==> src/rtl/ddram_port_sched.sv <==
// Per-requestor DDR3 port scheduler: posts core writes into a small FIFO and
// lets hazard-free burst reads overtake them, one downstream transaction at a time.
module ddram_port_sched #(
  parameter int DEPTH    = 8,
  parameter int WR_HIWAT = 6
) (
  input  logic        clk,
  input  logic        reset_n,
  input  logic        flush,
  input  logic [28:0] cpu_wr_addr,
  input  logic [63:0] cpu_wr_data,
  input  logic [7:0]  cpu_wr_be,
  input  logic        cpu_wr_req,
  output logic        cpu_wr_ready,
  input  logic [28:0] cpu_rd_addr,
  input  logic [7:0]  cpu_rd_burstcnt,
  input  logic        cpu_rd_req,
  output logic        cpu_rd_ack,
  output logic [63:0] cpu_rd_data,
  output logic        cpu_rd_data_valid,
  output logic [28:0] dc_rd_addr,
  output logic [7:0]  dc_rd_burstcnt,
  output logic        dc_rd_req,
  input  logic        dc_rd_ack,
  input  logic [63:0] dc_rd_data,
  input  logic        dc_rd_data_valid,
  output logic [28:0] dc_wr_addr,
  output logic [63:0] dc_wr_data,
  output logic [7:0]  dc_wr_be,
  output logic [7:0]  dc_wr_burstcnt,
  output logic        dc_wr_req,
  input  logic        dc_wr_ack,
  input  logic        dc_wr_busy,
  output logic [5:0]  wr_pending,
  output logic        idle
);

  localparam int           PTR_W   = $clog2(DEPTH);
  localparam logic [5:0]   DEPTH_C = 6'(DEPTH);
  localparam logic [5:0]   HIWAT_C = 6'(WR_HIWAT);

  typedef enum logic [1:0] {S_IDLE, S_WR, S_RD_REQ, S_RD_DATA} state_e;

  state_e             state_q, state_d;
  logic [PTR_W-1:0]   head_q, tail_q;
  logic [5:0]         count_q, count_d;
  logic [28:0]        addr_q, addr_d;
  logic [63:0]        data_q, data_d;
  logic [7:0]         be_q, be_d;
  logic [7:0]         burst_q, burst_d;
  logic [7:0]         remain_q, remain_d;
  logic               rd_squash_q, rd_squash_d;
  logic               wr_squash_q, wr_squash_d;
  logic               push, pop, hazard, rd_busy;
  logic [PTR_W-1:0]   slot_off;
  logic [28:0]        diff;
  logic               unused_busy;

  logic [28:0] addr_mem [DEPTH];
  logic [63:0] data_mem [DEPTH];
  logic [7:0]  be_mem   [DEPTH];

  assign unused_busy  = dc_wr_busy;
  assign cpu_wr_ready = (count_q < DEPTH_C) && !flush;
  assign push         = cpu_wr_req && cpu_wr_ready;
  assign rd_busy      = (state_q == S_RD_REQ) || (state_q == S_RD_DATA);

  // NOTE: queue storage has no reset; head/tail/count alone define which entries are valid.
  always_ff @(posedge clk) begin
    if (push) begin
      addr_mem[tail_q] <= cpu_wr_addr;
      data_mem[tail_q] <= cpu_wr_data;
      be_mem[tail_q]   <= cpu_wr_be;
    end
  end

  // Read-after-write hazard: any valid entry inside [rd_addr, rd_addr+burstcnt) mod 2^29.
  always_comb begin
    hazard   = 1'b0;
    slot_off = '0;
    diff     = '0;
    for (int i = 0; i < DEPTH; i++) begin
      slot_off = PTR_W'(i) - head_q;
      diff     = addr_mem[i] - cpu_rd_addr;
      if ((6'(slot_off) < count_q) && (diff < {21'd0, cpu_rd_burstcnt}))
        hazard = 1'b1;
    end
  end

  always_comb begin
    count_d = count_q;
    if (push && !pop)      count_d = count_q + 6'd1;
    else if (pop && !push) count_d = count_q - 6'd1;
  end

  // NOTE: every output of this block gets a default first so no path infers a latch.
  always_comb begin
    state_d     = state_q;
    addr_d      = addr_q;
    data_d      = data_q;
    be_d        = be_q;
    burst_d     = burst_q;
    remain_d    = remain_q;
    rd_squash_d = rd_squash_q;
    wr_squash_d = wr_squash_q;
    pop         = 1'b0;

    unique case (state_q)
      S_IDLE: begin
        wr_squash_d = 1'b0;
        if (!flush && (count_q >= HIWAT_C)) begin
          state_d  = S_WR;
          addr_d   = addr_mem[head_q];
          data_d   = data_mem[head_q];
          be_d     = be_mem[head_q];
          burst_d  = 8'd1;
          remain_d = 8'd1;
        end else if (cpu_rd_req && (flush || !hazard)) begin
          state_d  = S_RD_REQ;
          addr_d   = cpu_rd_addr;
          burst_d  = cpu_rd_burstcnt;
          remain_d = cpu_rd_burstcnt;
        end else if (!flush && (count_q != 6'd0)) begin
          state_d  = S_WR;
          addr_d   = addr_mem[head_q];
          data_d   = data_mem[head_q];
          be_d     = be_mem[head_q];
          burst_d  = 8'd1;
          remain_d = 8'd1;
        end
      end
      S_WR: begin
        if (flush) wr_squash_d = 1'b1;
        if (dc_wr_ack) begin
          pop         = !wr_squash_q && !flush;
          wr_squash_d = 1'b0;
          state_d     = S_IDLE;
        end
      end
      S_RD_REQ: begin
        if (dc_rd_ack) begin
          if (remain_q == 8'd0) begin
            state_d = S_IDLE;
          end else if (dc_rd_data_valid) begin
            remain_d = remain_q - 8'd1;
            state_d  = (remain_q == 8'd1) ? S_IDLE : S_RD_DATA;
          end else begin
            state_d = S_RD_DATA;
          end
        end
      end
      S_RD_DATA: begin
        if (dc_rd_data_valid) begin
          remain_d = remain_q - 8'd1;
          if (remain_q <= 8'd1) state_d = S_IDLE;
        end
      end
      default: state_d = S_IDLE;
    endcase

    // A flushed read still runs to completion, but silently.
    if (flush && rd_busy) rd_squash_d = 1'b1;
    if (state_d == S_IDLE) rd_squash_d = 1'b0;
  end

  always_ff @(posedge clk or negedge reset_n) begin
    if (!reset_n) begin
      head_q  <= '0;
      tail_q  <= '0;
      count_q <= '0;
    end else if (flush) begin
      head_q  <= '0;
      tail_q  <= '0;
      count_q <= '0;
    end else begin
      if (push) tail_q <= tail_q + 1'b1;
      if (pop)  head_q <= head_q + 1'b1;
      count_q <= count_d;
    end
  end

  always_ff @(posedge clk or negedge reset_n) begin
    if (!reset_n) begin
      state_q     <= S_IDLE;
      addr_q      <= '0;
      data_q      <= '0;
      be_q        <= '0;
      burst_q     <= '0;
      remain_q    <= '0;
      rd_squash_q <= 1'b0;
      wr_squash_q <= 1'b0;
    end else begin
      state_q     <= state_d;
      addr_q      <= addr_d;
      data_q      <= data_d;
      be_q        <= be_d;
      burst_q     <= burst_d;
      remain_q    <= remain_d;
      rd_squash_q <= rd_squash_d;
      wr_squash_q <= wr_squash_d;
    end
  end

  assign dc_wr_req         = (state_q == S_WR);
  assign dc_rd_req         = (state_q == S_RD_REQ);
  assign dc_wr_addr        = addr_q;
  assign dc_rd_addr        = addr_q;
  assign dc_wr_data        = data_q;
  assign dc_wr_be          = be_q;
  assign dc_wr_burstcnt    = 8'd1;
  assign dc_rd_burstcnt    = burst_q;
  assign cpu_rd_ack        = dc_rd_ack && (state_q == S_RD_REQ) && !rd_squash_q;
  assign cpu_rd_data_valid = dc_rd_data_valid && rd_busy && !rd_squash_q;
  assign cpu_rd_data       = dc_rd_data;
  assign wr_pending        = count_q;
  assign idle              = (state_q == S_IDLE) && (count_q == 6'd0);

endmodule

==> config.mk <==
export PLATFORM = ihp-sg13g2
export DESIGN_NAME = ddram_port_sched
export DESIGN_NICKNAME = d
export VERILOG_FILES = /design/src/rtl/ddram_port_sched.sv
export SDC_FILE = /design/constraint.sdc
export NUM_CORES = 2
export LEC_CHECK = 0
export BUFFER_PORTS_ARGS = -buffer_cell sg13g2_buf_2
export CORE_MARGIN = 24
export CORE_UTILIZATION = 49
export CTS_CLUSTER_SIZE = 6
export DETAILED_ROUTE_END_ITERATION = 8
export PLACE_DENSITY = 0.8
export REMOVE_ABC_BUFFERS = 1
export SETUP_SLACK_MARGIN = 0.2
export SLEW_MARGIN = 20
export SYNTH_ARGS = -nofsm -noshare
export SYNTH_HDL_FRONTEND = slang
export SYNTH_SLANG_ARGS = --single-unit
==> constraint.sdc <==
create_clock -name clk -period 6.48 [get_ports clk]
set_input_delay 0.648 -clock clk [delete_from_list [all_inputs] [get_ports clk]]
set_output_delay 0.648 -clock clk [all_outputs]
set_load 0.05 [all_outputs]
==> ihp-sg13g2_excerpts/config.mk <==
# From ihp-sg13g2/config.mk (excerpt)
# A value set with ?= is a default, which the design's own settings replace.
export DONT_USE_CELLS += \
sg13g2_lgcp_1 \
sg13g2_sighold \
sg13g2_slgcp_1 \
sg13g2_dfrbp_2
export CORE_MARGIN ?= 17.5
export PLACE_DENSITY ?= 0.65
export MIN_ROUTING_LAYER    ?= Metal2
export MAX_ROUTING_LAYER    ?= Metal5
==> ihp-sg13g2_excerpts/tech.lef <==
# From ihp-sg13g2/lef/sg13g2_tech.lef (excerpt)
LAYER Metal1
  TYPE ROUTING ;
  DIRECTION HORIZONTAL ;
  PITCH 0.42 ;
  WIDTH 0.16 ;
END Metal1
LAYER Metal2
  TYPE ROUTING ;
  DIRECTION VERTICAL ;
  PITCH 0.48 ;
  WIDTH 0.20 ;
END Metal2
LAYER Metal3
  TYPE ROUTING ;
  DIRECTION HORIZONTAL ;
  PITCH 0.42 ;
  WIDTH 0.20 ;
END Metal3
LAYER Metal4
  TYPE ROUTING ;
  DIRECTION VERTICAL ;
  PITCH 0.48 ;
  WIDTH 0.20 ;
END Metal4
LAYER Metal5
  TYPE ROUTING ;
  DIRECTION HORIZONTAL ;
  PITCH 0.42 ;
  WIDTH 0.20 ;
END Metal5
# From ihp-sg13g2/lef/sg13g2_stdcell.lef (excerpt)
SITE CoreSite
  CLASS CORE ;
  SIZE 0.48 BY 3.78 ;
END CoreSite
==> ihp-sg13g2_excerpts/setRC.tcl <==
# From ihp-sg13g2/setRC.tcl (excerpt)
# Resistance in kohm and capacitance in pF, per um of wire. Final timing uses extracted values instead.
set_layer_rc -layer Metal2 -resistance 2.53519E-03 -capacitance 1.69121E-04
set_layer_rc -layer Metal3 -resistance 1.54329E-03 -capacitance 1.82832E-04
set_layer_rc -layer Metal4 -resistance 6.31424E-04 -capacitance 1.66454E-04
set_layer_rc -layer Metal5 -resistance 6.84051E-04 -capacitance 8.57431E-05
set_wire_rc -signal -resistance 2.07259E-03 -capacitance 1.73072E-04
set_wire_rc -clock -resistance 2.48603E-03 -capacitance 1.44812E-04
==> ihp-sg13g2_excerpts/cells.lib <==
/* Parts of the Liberty data used for synthesis and timing (excerpt, values as in the source). It
   holds, for a selection of cell families, the type with the most instances after synthesis. Some
   cells of the worst setup path after layout are included. Delay tables are given for some arcs of
   that path. Of an arc's conditions, only those that set its delay on the path are kept. Further
   tables are examples, with their first few index points only. Other cells, attributes and tables
   are omitted. */
/* ihp-sg13g2/lib/sg13g2_stdcell_typ_1p20V_25C.lib */
library (sg13g2_stdcell_typ_1p20V_25C) {
  delay_model : table_lookup;
  capacitive_load_unit (1,pf);
  leakage_power_unit : "1pW";
  time_unit : "1ns";
  voltage_unit : "1V";
  nom_temperature : 25;
  nom_voltage : 1.2;
  operating_conditions (sg13g2_stdcell_typ_1p20V_25C) {
    process : 1;
    temperature : 25;
    voltage : 1.2;
  }
  power_lut_template (POWER_7x7ds1) {
    variable_1 : input_transition_time;
    variable_2 : total_output_net_capacitance;
  }
  lu_table_template (TIMING_DELAY_7x7ds1) {
    variable_1 : input_net_transition;
    variable_2 : total_output_net_capacitance;
  }
  power_lut_template (passive_POWER_7x1ds1) {
    variable_1 : input_transition_time;
  }
  cell (sg13g2_buf_1) {
    area : 7.2576;
    cell_leakage_power : 110.317;
    pin (X) {
      direction : "output";
      function : "A";
      max_capacitance : 0.3;
    }
    pin (A) {
      direction : "input";
      capacitance : 0.00226339;
    }
  }
  cell (sg13g2_dfrbpq_1) {
    area : 48.9888;
    cell_leakage_power : 510.516;
    pin (Q) {
      direction : "output";
      function : "IQ";
      max_capacitance : 0.3;
    }
    pin (CLK) {
      direction : "input";
      capacitance : 0.00276968;
      internal_power () {
        rise_power (passive_POWER_7x1ds1) {
          index_1 ("0.0186, 0.0966");
          values ( \
            "0.0110468, 0.0106605" \
          );
        }
      }
    }
    pin (D) {
      direction : "input";
      capacitance : 0.00141962;
    }
    pin (RESET_B) {
      direction : "input";
      capacitance : 0.00508666;
    }
    ff (IQ,IQN) {
      clear : "RESET_B'";
      clocked_on : "CLK";
      next_state : "D";
    }
  }
  cell (sg13g2_mux2_1) {
    area : 18.144;
    cell_leakage_power : 246.339;
    pin (X) {
      direction : "output";
      function : "(!S*A0)+(S*A1)";
      max_capacitance : 0.3;
      internal_power () {
        related_pin : "S";
        rise_power (POWER_7x7ds1) {
          index_1 ("0.0186, 0.0966, 0.174");
          index_2 ("0.001, 0.0234");
          values ( \
            "0.00907677, 0.00945737", \
            "0.00898543, 0.00934673", \
            "0.00895423, 0.00924473" \
          );
        }
      }
    }
    pin (A0) {
      direction : "input";
      capacitance : 0.00278055;
    }
    pin (A1) {
      direction : "input";
      capacitance : 0.00288461;
    }
    pin (S) {
      direction : "input";
      capacitance : 0.00505031;
    }
  }
  cell (sg13g2_nand4_1) {
    area : 10.8864;
    pin (Y) {
      direction : "output";
      function : "!(A*B*C*D)";
      max_capacitance : 0.3;
      timing () {
        related_pin : "C";
        timing_sense : negative_unate;
        timing_type : combinational;
        cell_rise (TIMING_DELAY_7x7ds1) {
          index_1 ("0.0186, 0.0966, 0.174, 0.3294, 0.6408, 1.263, 2.5074");
          index_2 ("0.001, 0.0234, 0.039, 0.0648, 0.108, 0.18, 0.3");
          values ( \
            "0.0334166, 0.0978735, 0.141451, 0.213195, 0.33303, 0.532658, 0.864787", \
            "0.06469, 0.141592, 0.186053, 0.257934, 0.377684, 0.577769, 0.909488", \
            "0.0828102, 0.177369, 0.226036, 0.300052, 0.420269, 0.619504, 0.951674", \
            "0.107008, 0.234149, 0.294039, 0.379005, 0.506083, 0.707777, 1.04007", \
            "0.137936, 0.317324, 0.397594, 0.507443, 0.659153, 0.87899, 1.21906", \
            "0.172154, 0.42507, 0.538469, 0.687246, 0.890213, 1.16166, 1.54586", \
            "0.203411, 0.556403, 0.721072, 0.936954, 1.21613, 1.58419, 2.07381" \
          );
        }
      }
    }
    pin (A) {
      direction : "input";
      capacitance : 0.00287103;
    }
    pin (B) {
      direction : "input";
      capacitance : 0.00301034;
    }
    pin (C) {
      direction : "input";
      capacitance : 0.00302907;
    }
    pin (D) {
      direction : "input";
      capacitance : 0.00299934;
    }
  }
  cell (sg13g2_o21ai_1) {
    area : 9.072;
    pin (Y) {
      direction : "output";
      function : "!((A1+A2)*B1)";
      max_capacitance : 0.3;
      timing () {
        related_pin : "B1";
        timing_sense : negative_unate;
        timing_type : combinational;
        when : "(!A1 * A2)";
        cell_rise (TIMING_DELAY_7x7ds1) {
          index_1 ("0.0186, 0.0966, 0.174, 0.3294, 0.6408, 1.263, 2.5074");
          index_2 ("0.001, 0.0234, 0.039, 0.0648, 0.108, 0.18, 0.3");
          values ( \
            "0.0262113, 0.103863, 0.156151, 0.242507, 0.386914, 0.627693, 1.0289", \
            "0.049992, 0.147256, 0.200681, 0.287231, 0.43188, 0.672791, 1.0747", \
            "0.0625123, 0.18345, 0.241251, 0.329751, 0.474512, 0.715363, 1.11694", \
            "0.0802571, 0.241576, 0.311932, 0.411152, 0.56194, 0.803997, 1.20556", \
            "0.103777, 0.328262, 0.421662, 0.547293, 0.722422, 0.979961, 1.38616", \
            "0.13537, 0.446501, 0.576663, 0.744918, 0.972709, 1.28196, 1.72688", \
            "0.176977, 0.604649, 0.788552, 1.02673, 1.33513, 1.7471, 2.29607" \
          );
        }
      }
    }
    pin (A1) {
      direction : "input";
      capacitance : 0.00337155;
    }
    pin (A2) {
      direction : "input";
      capacitance : 0.0033406;
    }
    pin (B1) {
      direction : "input";
      capacitance : 0.00320963;
    }
  }
}
## After elaboration in Yosys (flattened, before gate mapping)

Memory sizes are Yosys's and may differ from the RTL's.
Index checks and enable logic that the tools add are counted.
W data, S select, Z words.

- Memories kept: 3
- Logic and storage cells: 161
- Output and inout bits: 222
- Flip-flop bits (word level): 133
- Input port bits: 211
- RAM bits: 808

- $add $sub $neg: 21
- Multiplexer cells: 51
- Reduce and logical (&&, ||, !) cells: 47
- Equal/unequal tests: 9
- $lt $le $gt $ge: 19

Memory list:

| memory | words | width | read ports | clocked after memory_dff | wr ports | line | source |
|---|---|---|---|---|---|---|---|
| data_mem | 8 | 64 | 1 | 0 | 1 | 60 | `logic [63:0] data_mem [DEPTH];` |
| addr_mem | 8 | 29 | 9 | 0 | 1 | 59 | `logic [28:0] addr_mem [DEPTH];` |
| be_mem | 8 | 8 | 1 | 0 | 1 | 61 | `logic [7:0] be_mem [DEPTH];` |

Operators with widths:

| kind | count |
|---|---|
| $lt A29 B8 Y1 | 8 |
| $sub A29 B29 Y29 | 8 |
| $mux W64 | 3 |
| $mux W29 | 3 |
| $mux W8 | 9 |
| $lt A3 B6 Y1 | 8 |
| $pmux W8 S3 | 1 |
| $logic_and A1 B1 Y1 | 22 |
| $mux W2 | 10 |
| $mux W6 | 3 |
| $mux W1 | 16 |
| $mux W3 | 4 |
| $sub A3 B3 Y3 const A | 4 |
| $reduce_bool A2 Y1 | 5 |
| $reduce_bool A3 Y1 | 3 |
| $eq A8 B1 Y1 const B | 1 |
| $le A8 B1 Y1 const B | 1 |
| $logic_not A8 Y1 | 1 |
| $pmux W2 S4 | 1 |
| $sub A8 B1 Y8 const B | 1 |
| $add A3 B1 Y3 const B | 2 |
| $add A6 B1 Y6 const B | 1 |
| $ge A6 B3 Y1 const B | 1 |
| $logic_not A1 Y1 | 6 |
| 18 further kinds | 25 |

## Logic depth before layout (Yosys ltp)

An unclocked memory read counts as a cell.

- Depth after elaboration: 20
- Gate-level depth with buffers: 26
- Depth with buffers taken out: 16

## Least setup slack after synthesis

No wires, ideal clock.

- Kind: input to register
- Start: in cpu_rd_addr[3]
- End: reg rd_squash_q
- Stages: 22
- Slack: 3.311 ns
- Arrival: 3.046 ns
- Setup time: 0.123 ns
- Buffers on the path: 7
- Required time: 6.357 ns
- Cells stage by stage: buf_4 inv_1 a221oi_1 a22oi_1 buf_2 a221oi_1 buf_2 nand2_1 a22oi_1 mux2_1 or4_1 nor4_1 and4_1 nand4_1 and4_1 buf_4 a21o_1 buf_8 buf_16 buf_8 o21ai_1 a21oi_1

- Longest elaborated chain between the ends: 19
- Elaborated cells between the ends (all ways): 41
- Those cells by class: 8 x add/sub; 8 x order compare; 12 x mux; 13 x reduce/logical

RTL lines:

| element | line | source |
|---|---|---|
| start, declared | 15 | `input logic [28:0] cpu_rd_addr,` |
| $sub A29 B29 Y29 | 84 | `diff = addr_mem[i] - cpu_rd_addr;` |
| $lt A29 B8 Y1 | 85 | `if ((6'(slot_off) < count_q) && (diff < {21'd0, cpu_rd_burstcnt}))` |
| $logic_and A1 B1 Y1 | 85 |  |
| $mux W1 (7 in series) | 85 |  |
| $mux W1 * | 85 |  |
| $logic_not A1 Y1 * | 118 | `end else if (cpu_rd_req && (flush \|\| !hazard)) begin` |
| $logic_or A1 B1 Y1 * | 118 |  |
| $logic_and A1 B1 Y1 * | 118 |  |
| $mux W2 * | 118 |  |
| $mux W2 * | 111 | `if (!flush && (count_q >= HIWAT_C)) begin` |
| $pmux W2 S4 * | 108 | `unique case (state_q)` |
| $logic_not A2 Y1 * | 163 | `if (state_d == S_IDLE) rd_squash_d = 1'b0;` |
| $mux W1 or $reduce_bool A2 Y1 (tied branches) | -- |  |
| end signal, assigned | 199 | `rd_squash_q <= rd_squash_d;` |
| end, declared | 52 | `logic rd_squash_q, rd_squash_d;` |

Mark *: on every way between the ends. The rest lies on a longest branch, timed or not.
A chain may end at the register's enable or synchronous reset.

## Worst setup path after layout

- Start: in cpu_rd_addr[0]
- End: reg data_q[58], in the netlist dc_wr_data[58]

- Longest elaborated chain between the ends: 16
- Elaborated cells between the ends (all ways): 37
- Those cells by class: 8 x add/sub; 8 x order compare; 1 x eq/ne; 8 x mux; 12 x reduce/logical

RTL lines:

| element | line | source |
|---|---|---|
| $sub A29 B29 Y29 | 84 |  |
| $lt A29 B8 Y1 | 85 |  |
| $logic_and A1 B1 Y1 | 85 |  |
| $mux W1 (7 in series) | 85 |  |
| $mux W1 * | 85 |  |
| $logic_not A1 Y1 * | 118 |  |
| $logic_or A1 B1 Y1 * | 118 |  |
| $logic_and A1 B1 Y1 * | 118 |  |
| $ne A2 B2 Y1 (no line) * | -- |  |
| $reduce_and A3 Y1 (no line) * | -- |  |
| end signal, assigned | 195 | `data_q <= data_d;` |
| end, declared | 48 | `logic [63:0] data_q, data_d;` |

Marked as above.

## Use of the excerpt's cells after synthesis

Cells by type:

| cell | count | area of all instances (um^2) |
|---|---|---|
| dfrbpq_1 | 941 | 46098.5 |
| mux2_1 | 842 | 15277.2 |
| buf_1 | 756 | 5486.7 |
| o21ai_1 | 453 | 4109.6 |
| nand4_1 | 92 | 1001.5 |
| other types (36) | 3685 | 41630.3 |
| total | 6769 | 113603.9 |

## Slew, load and delay along the final worst setup path

Extracted parasitics: loads include the wires, and delays are computed at the effective capacitance, not at the whole load.

- Kind: input to register
- Arrival at the input port: 0.6480 ns

Arcs:

| cell | timing arc | transitions | wire delay to the input (ns) | input slew (ns) | load capacitance (pF) | arc delay (ns) | arrival at the output (ns) |
|---|---|---|---|---|---|---|---|
| buf_2 | A to X | rise to rise | 0.0003 | 0.0007 | 0.0215 | 0.0786 | 0.7269 |
| buf_1 | A to X | rise to rise | 0.0003 | 0.0529 | 0.0427 | 0.1837 | 0.9109 |
| nor2b_1 | B_N to Y | rise to rise | 0.0009 | 0.1789 | 0.0081 | 0.1698 | 1.0816 |
| o21ai_1 | A1 to Y | rise to fall | 0.0001 | 0.0925 | 0.0154 | 0.1376 | 1.2193 |
| a21o_1 | A2 to X | fall to fall | 0.0002 | 0.1093 | 0.0383 | 0.2348 | 1.4542 |
| a221oi_1 | B1 to Y | fall to rise | 0.0010 | 0.1289 | 0.0186 | 0.2925 | 1.7478 |
| o21ai_1 | A2 to Y | rise to fall | 0.0006 | 0.2892 | 0.0346 | 0.2852 | 2.0335 |
| a221oi_1 | A1 to Y | fall to rise | 0.0003 | 0.2322 | 0.0568 | 0.6711 | 2.7049 |
| a22oi_1 | A1 to Y | rise to fall | 0.0034 | 0.7505 | 0.0197 | 0.3548 | 3.0630 |
| a21oi_1 | A1 to Y | fall to rise | 0.0002 | 0.2690 | 0.0044 | 0.1236 | 3.1869 |
| o21ai_1 | A2 to Y | rise to fall | 0.0000 | 0.0814 | 0.0089 | 0.0945 | 3.2814 |
| mux2_1 | S to X | fall to rise | 0.0001 | 0.0722 | 0.0178 | 0.1903 | 3.4719 |
| nor4_1 | B to Y | rise to fall | 0.0006 | 0.0867 | 0.0074 | 0.0775 | 3.5500 |
| nor4_2 | C to Y | fall to rise | 0.0001 | 0.0824 | 0.0340 | 0.3097 | 3.8598 |
| nand2_2 | B to Y | rise to fall | 0.0015 | 0.3331 | 0.0180 | 0.1493 | 4.0106 |
| nand4_1 | C to Y | fall to rise | 0.0002 | 0.0999 | 0.0084 | 0.0911 | 4.1019 |
| buf_2 | A to X | rise to rise | 0.0001 | 0.0926 | 0.1387 | 0.2762 | 4.3782 |
| buf_1 | A to X | rise to rise | 0.0289 | 0.2929 | 0.0372 | 0.2333 | 4.6404 |
| buf_1 | A to X | rise to rise | 0.0008 | 0.1581 | 0.0413 | 0.2155 | 4.8568 |
| buf_1 | A to X | rise to rise | 0.0015 | 0.1738 | 0.0349 | 0.2026 | 5.0609 |
| nand2_1 | B to Y | rise to fall | 0.0005 | 0.1483 | 0.0038 | 0.0836 | 5.1450 |
| o21ai_1 | B1 to Y | fall to rise | 0.0000 | 0.0478 | 0.0034 | 0.0442 | 5.1892 |

- Arrival: 5.1893 ns
- Required time: 6.7937 ns
- Slack: 1.6045 ns

==> flow_summary.ini <==
[setup_path]
crit_required_ns = 6.79
reg2reg_slack_ns = 1.96
r2r_cells = 20
crit_path_start_kind = primary input
max_stage_delay_ns = 0.67
cp_slowest_cell = a221oi_1
crit_fanout = 8
r2r-end = dc_wr_data[58]
crit_chain = buf_2 > buf_1 > nor2b_1 > o21ai_1 > a21o_1 > a221oi_1 > o21ai_1 > a221oi_1 > a22oi_1 > a21oi_1 > o21ai_1 > mux2_1 > nor4_1 > nor4_2 > nand2_2 > nand4_1 > buf_2 > buf_1 > buf_1 > buf_1 > nand2_1 > o21ai_1
cp.arrival_ns = 5.19
end_kind = flop
crit_buf_inv = 6
r2r-start = addr_mem[1][0]
crit_type = in -> reg
crit_family = compound AO/OA/AOI/OAI gates

[timing]
hold_viol = 0
rsz0062_at_grt = false
drv_fanout = 1
fmax_mhz = 205.1
min_period_over_period_pct = 75.24
fin_worst_skew_ns = 0.05174
slew-limit-headroom_pct = 61.48
fin_crit_ns = 4.876
drv_slew = 0
tightest_slew_ns = 0.9657
fin_setup_tns_ns = 0
setup_viol = 0

[logic_synthesis]
netlist_area_um2 = 113600
avgSynthCellArea_um2 = 16.78
synth_top_cell_area_share_pct = 40.58
ys_types = 41
synth_area_leaders = dfrbpq_1, mux2_1, mux4_1
synth_sequential_area_ratio_pct = 40.58
yosys.area.top_type = dfrbpq_1
yosysWarnings = 1
synth-seq-cells = 941
synth_cells = 6769

[global_route]
grt_pass1_wl_um = 398700
grt_pass1_vias = 51280
grt_max_degree = 17
antenna_found_initial = 0
grt_use_total_pct = 12.13
grt_overflow = 0

[floorplan]
die_area_um2 = 280400
ios = 433
core-area_um2 = 229300
fp-row-count = 126
tap_cells = 0
initial_utilization_pct = 49.55
chipHeight_um = 529.5
die_w_um = 529.5

[final_layout]
stdcell_area_um2 = 126500
fin_cells = 7584
fillers = 11680
fin_nets = 7793
diodes = 0
layout-drive-gt1-share_pct = 7.278
syn_to_final_growth_pct = 11.38

[pwr]
power_density_nw_per_um2 = 173.5
p_leak_nw = 7322
ir_drop_mv = 3.656

[clock_tree]
postCtsHoldBufs = 0
cts_resized = 0
clk_pin_slew_ns = 0.02
root_buffer = buf_16
numCtsBuffers = 206
clock-sinks = 941
cts_max_path_buffers = 4
htreeDepth = 5
cts_tree = done
clk_latency_ns = 0.44
cts_setup_buffers = 0

[detailed_routing]
ant_nets = 0
dr.pass1.iters = 7
drt-metal2-wl_um = 127200
first_iter_violations = 4413
wirelength_um = 273100
wl_metal3_um = 123000
vias = 52720
wire_per_inst_um = 36.01
route.detailed.drc = 0
vias_per_cell = 6.952
dr_wl_metal4_um = 20160

[placement]
dp_cells = 7374
place_congestion = 0.6061
dp_hpwl_um = 208900
portBuffers = 295
place_area_um2 = 117000

[hold_path]
hold_class = reg -> reg
whs_path_depth = 2
hold_end = dc_wr_be[6]
min_from = dc_wr_be[6]

[outcome]
failed_checks = max-fanout violations
status = complete, but fails checks

[job]
cap_violations = 0
-- cells by family (layout without fill, tap and decap cells) --
kind of cell / Yosys count / in the layout / synth area share, %
flip-flops: 941 / 941 / 40.58
buffers and inverters: 1177 / 1178 / 8.551
AND/OR/NAND/NOR: 2229 / 2229 / 17.51
multiplexers: 1044 / 1044 / 20.22
other: 2 / 816 / 0.01278
XOR/XNOR: 208 / 208 / 2.658
AO/OA/AOI/OAI: 1168 / 1168 / 10.47
-- worst min-delay path, cell delays in order (launching register included) --
cell,delay [ns]
dfrbpq_1,0.17
nand2_1,0.04
o21ai_1,0.04
-- state kept, by name (all words and copies together), names as in the netlist, 2 cells and up --
signal	flops
addr_mem	232
remain_q	8
head_q	3
dc_wr_data	64
dc_wr_be	8
dc_rd_addr	29
be_mem	64
wr_pending	6
dc_rd_burstcnt	8
data_mem	512
state_q	2
tail_q	3
-- cells in the final DEF (no fill, tap or decap), types with 2 or more instances in the layout --
cell | netlist | routed
dfrbpq_1 | 941 | 941
mux2_1 | 842 | 842
tiehi | 1 | 809
buf_1 | 756 | 482
o21ai_1 | 453 | 453
nand2_1 | 452 | 452
a21oi_1 | 395 | 395
nor2_1 | 384 | 384
buf_2 | 127 | 302
nand2b_1 | 257 | 257
nor2b_1 | 244 | 244
buf_16 | 2 | 209
mux4_1 | 202 | 202
inv_1 | 180 | 181
and2_1 | 172 | 172
nand3_1 | 158 | 158
nor3_1 | 148 | 148
a221oi_1 | 136 | 136
xnor2_1 | 132 | 132
nand4_1 | 92 | 92
a21o_1 | 90 | 90
nor4_1 | 88 | 88
a22oi_1 | 77 | 77
xor2_1 | 76 | 76
or2_1 | 53 | 53
or3_1 | 39 | 39
nand3b_1 | 34 | 34
and4_1 | 32 | 32
or4_1 | 29 | 29
and3_1 | 27 | 27
a21oi_2 | 16 | 16
nor4_2 | 10 | 10
tielo | 1 | 7
nor2b_2 | 5 | 5
inv_2 | 4 | 4
nor3_2 | 2 | 2
nand2_2 | 2 | 2
-- where the power goes --
group	total (mW)	switching [mW]	internal, mW
sequential	10.2	0.681	9.49
combinational	5.00	2.77	2.23
clock	6.78	2.09	4.68
-- final cells by class --
type	count	area, µm²	share of cell area [%]
inverters	184	1009	0.7973
clock buffers	209	9480	7.492
tie cells	816	5922	4.680
clock inverters	1	5.443	0.004302
flip-flops and latches	941	46100	36.43
repair buffers	784	6238	4.930
multi-input cells	4649	57780	45.66
-- stage by stage --
stage / util [%] / worst slack (ns) / power [mW] / hold WS (ns)
2_1_floorplan: - / -5.569 / 14.03 / 0.2594
3_3_place_gp: 51.05 / 1.322 / 14.83 / 0.2713
3_5_place_dp: 51.05 / 1.159 / 15.01 / 0.2745
4_1_cts: 55.18 / 1.741 / 21.84 / 0.2789
5_1_grt: 55.18 / 1.405 / 22.66 / 0.2489
6_report: 55.18 / 1.604 / 21.95 / 0.2788
-- cell usage after synthesis, drive strengths merged --
cell    count
mux2      842
nand3     158
and2      172
nand4      92
or4        29
mux4      202
nor2      385
nor4       98
nand2b    257
or3        39
tiehi       1
a22oi      77
inv       184
nand3b     34
xor2       76
and4       32
nor3      150
and3       27
tielo       1
dfrbpq    941
or2        53
a21oi     411
xnor2     132
a221oi    136
nand2     454
o21ai     453
a21o       91
nor2b     249
buf       993
-- per-layer routing --
| metal | track usage, % | vias to the layer above | part of all wire (%) |
|---|---|---|---|
| Metal5 | 0.3582 | - | 1.0 |
| Metal4 | 1.418 | 173 | 7.4 |
| Metal3 | 19.78 | 2637 | 45 |
| Metal2 | 27.76 | 24710 | 47 |
| Metal1 | - | 25200 | - |
-- worst max-delay path by stage --
stage,from,endpoint,cells after the start
4_1_cts,cpu_rd_addr[0],dc_wr_data[26],22
2_1_floorplan,head_q[0],dc_wr_be[0],15
3_5_place_dp,cpu_rd_addr[0],dc_wr_data[19],22
5_1_grt,cpu_rd_addr[0],dc_wr_data[58],22
6_report,cpu_rd_addr[0],dc_wr_data[58],22
3_3_place_gp,cpu_rd_addr[0],dc_wr_data[58],22
No activity file was read; power rests on OpenSTA's default activity.
